`src/rtl/fp_mul_issue_unit.sv`:
```
// fp_mul_issue_unit: sequences IEEE-754 single-precision multiplies into a
// fixed-latency core that has no done output.
// Latency: accept -> core_start 1 cycle; core_start -> out_valid LATENCY+1 cycles.
// Backpressure: in_ready drops while an operation is in flight, and
// out_ready=0 holds the result and blocks new operands.
//
// Ports:
//   clk, reset                    clock (rising edge), async active-high reset
//   in_valid/in_ready/in_a/in_b   operand pair handshake
//   core_idle                     core controller idle flag (registered before use)
//   core_start/core_a/core_b      one-cycle start pulse and held operands to the core
//   core_result                   core product, sampled LATENCY cycles after start
//   out_valid/out_ready/out_result  result handshake
//   busy                          high whenever the unit is not idle
//
// Optional build macro: FP_MUL_ISSUE_ZERO_BYPASS_EN
//   When defined, finite zero operands produce a signed zero directly,
//   without using the core. Zero times Inf/NaN still goes through the core.
module fp_mul_issue_unit #(
  parameter int unsigned LATENCY = 4
) (
  input  logic        clk,
  input  logic        reset,
  input  logic        in_valid,
  output logic        in_ready,
  input  logic [31:0] in_a,
  input  logic [31:0] in_b,
  input  logic        core_idle,
  output logic        core_start,
  output logic [31:0] core_a,
  output logic [31:0] core_b,
  input  logic [31:0] core_result,
  output logic        out_valid,
  input  logic        out_ready,
  output logic [31:0] out_result,
  output logic        busy
);

  localparam int unsigned CNT_W = $clog2(LATENCY + 1);

  typedef enum logic [1:0] {
    S_IDLE  = 2'd0,
    S_ISSUE = 2'd1,
    S_WAIT  = 2'd2,
    S_HOLD  = 2'd3
  } state_t;

  state_t             state_q, state_d;
  logic [CNT_W-1:0]   cnt_q, cnt_d;
  logic [31:0]        core_a_q, core_a_d;
  logic [31:0]        core_b_q, core_b_d;
  logic [31:0]        out_result_q, out_result_d;
  logic               core_idle_q;
  logic               accept;
  logic               in_ready_c;

`ifdef FP_MUL_ISSUE_ZERO_BYPASS_EN
  logic a_zero, b_zero, a_special, b_special, zero_byp;

  // Exponent FF means Inf or NaN: zero times those must go through the
  // core so it can produce the NaN.
  assign a_zero    = (in_a[30:0] == 31'd0);
  assign b_zero    = (in_b[30:0] == 31'd0);
  assign a_special = (in_a[30:23] == 8'hFF);
  assign b_special = (in_b[30:23] == 8'hFF);
  assign zero_byp  = (a_zero | b_zero) & ~a_special & ~b_special;
`endif

  // Register core_idle so start never depends combinationally on it.
  always_ff @(posedge clk or posedge reset) begin
    if (reset) begin
      core_idle_q <= 1'b0;
    end else begin
      core_idle_q <= core_idle;
    end
  end

  always_ff @(posedge clk or posedge reset) begin
    if (reset) begin
      state_q      <= S_IDLE;
      cnt_q        <= '0;
      core_a_q     <= '0;
      core_b_q     <= '0;
      out_result_q <= '0;
    end else begin
      state_q      <= state_d;
      cnt_q        <= cnt_d;
      core_a_q     <= core_a_d;
      core_b_q     <= core_b_d;
      out_result_q <= out_result_d;
    end
  end

  always_comb begin
    state_d      = state_q;
    cnt_d        = cnt_q;
    core_a_d     = core_a_q;
    core_b_d     = core_b_q;
    out_result_d = out_result_q;
    core_start   = 1'b0;
    in_ready_c   = 1'b0;
    out_valid    = 1'b0;
    accept       = 1'b0;

    case (state_q)
      S_IDLE: begin
        in_ready_c = 1'b1;
        accept     = in_valid;
      end

      S_ISSUE: begin
        // Start only when the core reports idle. This state is the only
        // place a start can be issued, so a start can never overlap an
        // operation that is already in flight.
        if (core_idle_q) begin
          core_start = 1'b1;
          cnt_d      = CNT_W'(LATENCY);
          state_d    = S_WAIT;
        end
      end

      S_WAIT: begin
        cnt_d = cnt_q - CNT_W'(1);
        // The count started at LATENCY, so the cycle with count 1 is the
        // LATENCY-th cycle after start, when core_result is stable.
        if (cnt_q == CNT_W'(1)) begin
          out_result_d = core_result;
          state_d      = S_HOLD;
        end
      end

      S_HOLD: begin
        out_valid  = 1'b1;
        in_ready_c = out_ready;
        if (out_ready) begin
          // An operand pair that arrives in the same cycle as the result
          // handshake is taken at once, with no idle bubble in between.
          if (in_valid) begin
            accept = 1'b1;
          end else begin
            state_d = S_IDLE;
          end
        end
      end

      default: begin
        state_d = S_IDLE;
      end
    endcase

    if (accept) begin
      core_a_d = in_a;
      core_b_d = in_b;
      state_d  = S_ISSUE;
`ifdef FP_MUL_ISSUE_ZERO_BYPASS_EN
      if (zero_byp) begin
        out_result_d = {in_a[31] ^ in_b[31], 31'd0};
        state_d      = S_HOLD;
      end
`endif
    end
  end

  // Keep in_ready low while reset is asserted, so nothing looks acceptable
  // before the unit comes out of reset.
  assign in_ready   = in_ready_c & ~reset;
  assign core_a     = core_a_q;
  assign core_b     = core_b_q;
  assign out_result = out_result_q;
  assign busy       = (state_q != S_IDLE);

endmodule

```
`config.mk`:
```
export PLATFORM = asap7
export DESIGN_NAME = fp_mul_issue_unit
export DESIGN_NICKNAME = d
export VERILOG_FILES = /design/src/rtl/fp_mul_issue_unit.sv
export SDC_FILE = /design/constraint.sdc
export NUM_CORES = 1
export LEC_CHECK = 0
export BUFFER_PORTS_ARGS = -buffer_cell BUFx2_ASAP7_75t_R
export CORE_MARGIN = 1.2
export CORE_UTILIZATION = 57
export CORNER = BC
export CTS_CLUSTER_DIAMETER = 15
export CTS_CLUSTER_SIZE = 28
export DETAILED_ROUTE_END_ITERATION = 12
export PLACE_DENSITY = 0.9
export SYNTH_ARGS = -nofsm -noshare
export SYNTH_HDL_FRONTEND = slang
export SYNTH_SLANG_ARGS = --single-unit
```
`constraint.sdc`:
```
# times in ps, capacitances in fF
create_clock -name clk -period 290 [get_ports clk]
set_input_delay 14.5 -clock clk [delete_from_list [all_inputs] [get_ports clk]]
set_output_delay 14.5 -clock clk [all_outputs]
set_load 0.5 [all_outputs]
```
==> Word-level counts from Yosys, hierarchy flattened <==
Index checks and enable logic that the tools add are counted.
{ "word_totals": {"register_bits": 102, "inputBits": 101, "out_inout_bits": 100, "wordCells": 40} }
{ "op_classes": {"n_addsub": 1, "n_eq_ne": 9, "mux": 15, "n_bitwise": 2, "reduce_logical": 7} }
{ "op_table": {"columns": ["cell", "count"], "rows": [
  ["$ne 3x3->1 const B", 4],
  ["$mux 2", 5],
  ["$pmux 2 s3", 1],
  ["$pmux 3 s2", 1],
  ["$mux 1", 5],
  ["$reduce_and 5->1", 1],
  ["$eq 2x2->1 const B", 2],
  ["$pmux 1 s2", 2],
  ["$reduce_and 2->1", 2],
  ["$reduce_bool 2->1", 2],
  ["$reduce_bool 4->1", 1],
  ["$eq 3x1->1 const B", 1],
  ["$mux 3", 1],
  ["$sub 3x1->3 const B", 1],
  ["$eq 2x1->1 const B", 1],
  ["$logic_not 2->1", 1],
  ["$ne 2x2->1 const B", 1],
  ["$and 1x1->1", 1],
  ["$not 1->1", 1]
]} }

==> Logic depth before layout (Yosys ltp) <==
Gate-level depths: netlist of the first run.
{ "logic_depth": {"depth_word": 5, "depth_mapped": 5, "ltp_nobuf": 3} }

==> Worst setup path before layout of the first run <==
OpenSTA, ideal clock, no wires.
{ "synth_path": {"kind": "reg-to-reg", "startpoint": "reg state_q[1]", "endpoint": "reg core_b_q[14], in the netlist core_b[14]", "setup_time_ps": 14.6, "arrival_time_ps": 149.4, "t_required_ps": 275.4, "slack_ps": 126.0, "path_stages_with_launch": 6, "path_buffers": 2, "synth_period_minus_slack_ps": 164.0, "path_cell_list": "DFFASRHQNx1 AND3x2 BUFx6f BUFx6f AO211x2 OA21x2"} }
{ "synth_between": {"elab_chain_len": 2, "elab_cells_between_ends": 3, "classes_between": "eq/ne (1); mux (1); reduce/logical (1)"} }
{ "synth_rtl": {"columns": ["item", "line_no", "rtl"], "rows": [
  ["start, declared", "48", "state_t state_q, state_d;"],
  ["start signal, assigned", "86", "state_q <= state_d;"],
  ["$eq 2x2->1 / $logic_not 2->1 (equally long branches)", "105", "case (state_q)"],
  ["$pmux 1 s2 (*)", "105", null],
  ["end signal, assigned", "89", "core_b_q <= core_b_d;"],
  ["end, declared", "51", "logic [31:0] core_b_q, core_b_d;"]
]} }
Every way passes the cells marked *; elsewhere a longest branch is shown, timed or not.
A chain may end at the register's enable or synchronous reset.

==> Final worst setup path of the first run <==
{ "layout_path": {"startpoint": "reg state_q[0]", "endpoint": "reg core_a_q[20], in the netlist core_a[20]"} }
{ "layout_between": {"elab_chain_len": 2, "elab_cells_between_ends": 3, "classes_between": "eq/ne (1); mux (1); reduce/logical (1)"} }
{ "layout_rtl": {"columns": ["item", "line_no", "rtl"], "rows": [
  ["$eq 2x2->1 / $logic_not 2->1 (equally long branches)", "105", null],
  ["$pmux 1 s2 (*)", "105", null],
  ["end signal, assigned", "88", "core_a_q <= core_a_d;"],
  ["end, declared", "50", "logic [31:0] core_a_q, core_a_d;"]
]} }
Marked as above.

==> summary.txt, run 1 <==
Drt
  • DRT Pass-1 Iters: 4
  • Via density per instance: slightly below 7
  • WL/cell: between 2 and 2.5 um
  • Via count: 7122
  • First DRT Iteration DRCs: approximately 230
  • Total Wirelength: 2.450 mm
  • Detail Route Antenna Nets: 0
  • Drt drc: 0

STA
  • Setup TNS: 0 ps
  • Period utilisation layout: 0.8310
  • Fin. Hold Viols: 0
  • Hold slack final: approximately 1 ps
  • FMAX: 4150 MHz
  • Skew final: slightly below 5 ps
  • Final Max Slew Viols: 0
  • Worst Max-Slew Pin Slew: ~140 ps
  • Minimum clock period: between 200 and 250 ps
  • Slew HR: 0.5653
  • Final setup vio count: 0
  • RSZ-0062 raised after global routing: no

Place
  • Port-buffer cells: 200
  • Placed cells: 825
  • Dpl cell area: 97.73 um^2
  • Gpl congestion: 0.5555
  • Final HPWL DP: 1.351 mm

Clock tree
  • Post-CTS Setup Bufs: 0
  • Clock Sinks: between 100 and 150
  • # H-tree levels: 3
  • CTS root buf: BUFx4
  • Cts repair resizes: 0
  • Clock buffer depth: 2
  • Clock Latency Late Sink: 51 ps
  • Hold_buf cts: ~160
  • Total CTS buffers: 9
  • CTS tree: done
  • Worst-path clk slew: approximately 24 ps

Run status
  • Status: completed

Final layout
  • Post-route cell area: about 110 um^2
  • # diodes: 0
  • Layout area overhead: 44.23%
  • Share of layout cells above drive strength 1: 0.6320
  • Nets: approximately 1100
  • Fin cells: about 1000
  • Final Util: 0.8418

Synthesis
  • Syn. warnings: 1
  • Cells after synthesis: 471
  • Syn_area_per_cell: between 0.15 and 0.2 um^2
  • Mapped Area: 79.40 um^2
  • Adder-cell share of the synthesized area: 0
  • Fraction of the mapped netlist area in simple logic gates: 0.07143
  • Xor-xnor portion of the synthesized cell area: 0
  • Main combinational cell family by area after synthesis: compound AO/OA/AOI/OAI gates
  • Sequential area share after synthesis: 0.4870
  • FF+latch count, synth: ~100
  • Complex-gate fraction of the synthesized area: 0.3279
  • Count of different cell masters after synthesis: 25

Critical path
  • Worst path arrival time: around 280 ps
  • Critical path peak fanout: 20
  • Type of the worst setup path: flop to flop
  • Max incr delay on CP: a little over 50 ps
  • Critical Path Sink Type: flop
  • Req. time, crit path: 328 ps
  • CP max-delay cell: DFFASRHQNx1
  • Critical Path Start Type: flop
  • Critical Path Most Common Cell: BUFx3
  • Critical Path, Cell by Cell: BUFx3, AND3x2, BUFx3, AO211x2, OA21x2, BUFx2

Global routing
  • Pin count of the biggest net entering global routing: 70
  • Global-route wire length before repair: roughly 3.4 mm
  • Grt ovf: 0
  • Tot GR Track Use: 0.1343
  • Number of global-route vias before repair: roughly 6600

Die
  • Row Count: between 40 and 50
  • Die area: 201.7 um^2
  • Die W: approximately 14 um
  • IO Count: approximately 200
  • Core Area: around 140 um^2
  • Initial Utilization: 0.5836
  • DIE HEIGHT: 14.20 um

Flow run
  • Maxcap violations: 0

Power and ir drop
  • Power per cell area: 27720 nW/um^2
  • Leakage: roughly 0.05 uW
  • Max IR drop VDD: between 10000 and 15000 uV

Hold path
  • Worst hold-check path type: input pin to flop
## cells in the mapped netlist
cell	n	share of area
DFFASRHQNx1	102	0.49
INVx1	99	0.055
OA21x2	97	0.12
AO211x2	64	0.19
OR5x1	32	0.047
BUFx2	15	0.014
BUFx3	15	0.017
BUFx6f	13	0.024
NAND2x1	5	0.0055
AND3x1	3	0.0033
AOI21x1	3	0.0044
OR3x1	3	0.0033
AND2x2	2	0.0022
AO21x1	2	0.0022
BUFx4f	2	0.0029
INVx2	2	0.0015
NOR2x1	2	0.0022
OA211x2	2	0.0029
OAI21x1	2	0.0029
AND3x2	1	0.0013
AND5x2	1	0.0037
NOR2x2	1	0.0018
OA31x2	1	0.0028
OR2x2	1	0.0011
TIEHIx1	1	0.00055
## stage by stage
step / power [uW] / worst slack (ps)
global placement: 2617 / 77.28
CTS: 3085 / 58.24
finish: 3175 / 49.02
detailed placement: 2663 / 73.75
floorplan: 2296 / 88.05
global route: 3256 / 50.20
## critical path: cells and delay by family (launching register included)
kind	cells	cell delay (ps)
AO/OA/AOI/OAI	2	45
buffers and inverters	3	77
flip-flops	1	52
AND/OR/NAND/NOR	1	45
## state kept, by name (all words and copies together) (netlist names)
| register | cells |
|---|---|
| cnt_q | 3 |
| core_b | 32 |
| core_a | 32 |
| core_idle_q | 1 |
| out_result | 32 |
| state_q | 2 |
## metal layers
layer  up-vias  GRT usage  routed length [um]
M2        3762     0.2564                 678
M3         743     0.3053                1305
M6           0          0                   0
M1        2483          -                   -
M4         132    0.04453                 333
M5           2    0.04594                 134
M7           -          0                   0
## cells in the final DEF, fill, tap and decap left out, drive strengths merged
| master | Yosys | routed |
|---|---|---|
| DFFASRHQN | 102 | 102 |
| OA21 | 97 | 97 |
| OA211 | 2 | 2 |
| OR5 | 32 | 32 |
| AOI21 | 3 | 3 |
| BUF | 45 | 431 |
| OA31 | 1 | 1 |
| AO21 | 2 | 2 |
| TIEHI | 1 | 102 |
| INV | 101 | 105 |
| OR2 | 1 | 1 |
| AND3 | 4 | 4 |
| AO211 | 64 | 64 |
| OR3 | 3 | 3 |
| OAI21 | 2 | 2 |
| NOR2 | 3 | 3 |
| NAND2 | 5 | 5 |
| AND2 | 2 | 2 |
| AND5 | 1 | 1 |
## path summary, 6_finish.rpt
check,startpoint,end,slack [ps],depth (start not counted)
max,state_q[0],core_a[20],49,6
min,in_b[11],core_b[11],1,4
max reg2reg,state_q[0],core_a[20],49,6
min reg2reg,out_result[25],out_result[25],50,2
max in group asynchronous,reset,core_b[14],178,5
min in group asynchronous,reset,out_result[8],7,4
## report_power, final
group | switching [uW] | internal, uW | total, uW | leakage [uW]
clock network | 189 | 120 | 309 | 0.00131
logic | 841 | 958 | 1800 | 0.0368
registers | 113 | 953 | 1070 | 0.0124
## layout make-up
type / instances / area, um^2
Clock inverter: 4 / 0.3645
Multi-Input combinational cell: 222 / 31.71
Timing Repair Buffer: 419 / 31.01
Inverter: 101 / 4.461
Tie cell: 102 / 4.461
Fill cell: 438 / 21.52
Tap cell: 86 / 2.508
Clock buffer: 12 / 1.341
Sequential cell: 102 / 38.67
## logic make-up (layout without fill, tap and decap cells)
kind of cell	after synthesis	count (layout)
other cells	1	102
compound gates	171	171
simple gates	51	51
buf+inv	146	536
flops	102	102
Note: power is estimated with default switching activity, not from simulation.
==> run 2, diff against run 1 <==
- CORE_UTILIZATION: 57 -> 53
- PLACE_DENSITY: 0.9 -> 0.85
- clock period: 290 -> 240 ps (I/O delays scaled with it)
==> summary.txt, run 2 (same netlist as run 1, synthesis figures left out) <==
Die
  • Initial Utilization: 0.5501
  • IO Count: around 200
  • Die area: between 200 and 250 um^2
  • DIE HEIGHT: 14.64 um
  • Die W: 14.64 um
  • Core Area: around 140 um^2
  • Row Count: 44

Clock tree
  • Clock Latency Late Sink: between 40 and 50 ps
  • Post-CTS Setup Bufs: 0
  • Clock buffer depth: 2
  • # H-tree levels: 3
  • CTS root buf: BUFx4
  • Worst-path clk slew: about 20 ps
  • Clock Sinks: ~100
  • CTS tree: done
  • Total CTS buffers: 9

Power and ir drop
  • Internal power: ~2600 uW
  • Power per cell area: 34050 nW/um^2
  • Sw power: ~1400 uW
  • Clock share of power: 0.095
  • Max IR drop VDD: slightly below 10000 uV
  • Sw frac: 0.3431
  • Leakage: 0.05224 uW
  • Combinational fraction of design power: 0.583
  • Seq pwr share: 0.322

Place
  • Dpl cell area: around 98 um^2
  • Setup WS pre-CTS: approximately 53 ps
  • Gpl congestion: approximately 0.58
  • Port-buffer cells: 200
  • Final HPWL DP: between 1 and 1.5 mm

Final layout
  • Layout area overhead: 46.95%
  • Footprint of the multi-input gates: around 32 um^2
  • Filler Cells Inserted: about 510
  • Final Util: 0.8084
  • Area occupied by registers: slightly below 40 um^2
  • Most common cell after layout, fill and taps aside: BUFx2
  • Share of layout cells above drive strength 1: 0.6413
  • Most frequent cells in the layout: BUFx2, DFFASRHQNx1, TIEHIx1
  • Nets: 1085
  • # diodes: 0
  • Post-route cell area: 116.7 um^2

Critical path
  • Worst path arrival time: between 200 and 250 ps
  • Critical path peak fanout: 28
  • Max incr delay on CP: approximately 55 ps
  • Reg2reg path depth: 5
  • Critical Path, Cell by Cell: NOR2x2, BUFx3, NAND2x1, AOI21x1, BUFx2
  • Critical Path Sink Type: primary output
  • Crit path depth: 5
  • CP max-delay cell: DFFASRHQNx1
  • Bufs and invs on worst path: 2
  • Type of the worst setup path: flop to primary output
  • CP delay by family, top: flip-flops
  • Critical Path Start Type: flop
  • Req. time, crit path: between 200 and 250 ps

STA
  • FMAX: 4373 MHz
  • Fin. Hold Viols: 0
  • Setup TNS: 0 ps
  • Slew HR: 0.6941
  • RSZ-0062 raised after global routing: no
  • Period utilisation layout: 0.9528
  • Minimum clock period: between 200 and 250 ps
  • Skew final: roughly 2.8 ps
  • Final Max Slew Viols: 0
  • Fin worst setup slack: between 10 and 15 ps
  • Final setup vio count: 0
  • Worst Max-Slew Pin Slew: a little under 100 ps

Global routing
  • Global-route wire length before repair: ~3.3 mm
  • Grt ovf: 0
  • Pin count of the biggest net entering global routing: 51
  • Number of global-route vias before repair: 6433
  • Tot GR Track Use: 0.1217

Drt
  • First DRT Iteration DRCs: around 220
  • Via density per instance: roughly 6.6
  • DRT Pass-1 Iters: 4
  • Routed wl M4: roughly 280 um
  • WL/cell: approximately 2.1 um
  • Drt drc: 0
  • M2 WL: between 700 and 800 um
  • Detail Route Antenna Nets: 0
  • DR WL M3: between 1 and 1.5 mm
  • Via count: 7121
  • Total Wirelength: roughly 2.3 mm

Run status
  • Status: completed

Hold path
  • Hold path cells: 4
  • Worst hold-check path type: input pin to flop

Flow run
  • Maxcap violations: 0
## run 2: changes by cell type in the layout (fill, tap and decap cells not counted), sizes merged
| cell | change |
|---|---|
| INV | -4 |
| BUF | +29 |
## run 2: timing repair
action                     CTS  global route
hold endpoints to repair   124            70
setup endpoints to repair    0             0
hold buffers               170            63
resized for setup            0             0
## run 2: power groups by stage
stage	sequential [uW]	combinational (uW)	clock (uW)
after floorplan	1280	1490	0
after global placement	1290	1890	0
after detailed placement	1290	1930	0
after CTS	1270	2210	373
after global routing	1290	2400	393
final	1280	2320	377
## run 2: final cells by class
cell class,count,share of cell area
multi-input cells,222,0.2718
repair buffers,446,0.2838
tie cells,102,0.03824
clock buffers,14,0.01462
flip-flops and latches,102,0.3314
inverters,101,0.03824
well taps,88,0.02199
## run 2: routing by layer
metal  global-route usage  vias up  part of all wire
M1                      -     2535                 -
M2                 0.2566     3776              0.31
M3                 0.2510      682              0.52
M4                0.04042      124              0.12
M5                0.04816        4             0.049
M6                      0        0                 0
M7                      0        -                 0
## run 2: metrics by stage
stage                     instances  total power (uW)  hold WS, ps
after global placement          828              3176        13.21
after global routing           1075              4086        3.382
after detailed placement        828              3218        13.17
after CTS                      1012              3851       -24.64
after floorplan                 572              2775        2.028
final                          1075              3973        6.245
## run 2: worst min-delay path, delay by kind of cell
kind            cells  cell delay [ps]
buf+inv             2               26
compound gates      2               30
## run 2: worst paths after layout
| path | slack [ps] | to | startpoint |
|---|---|---|---|
| worst min register to register | 50 | out_result[18] | out_result[18] |
| max in group asynchronous | 158 | core_b[27] | reset |
| worst max-delay path | 11 | in_ready | state_q[1] |
| min in group asynchronous | 7 | out_result[5] | reset |
| worst min-delay path | 6 | state_q[0] | in_valid |
| worst max register to register | 28 | core_b[14] | state_q[1] |
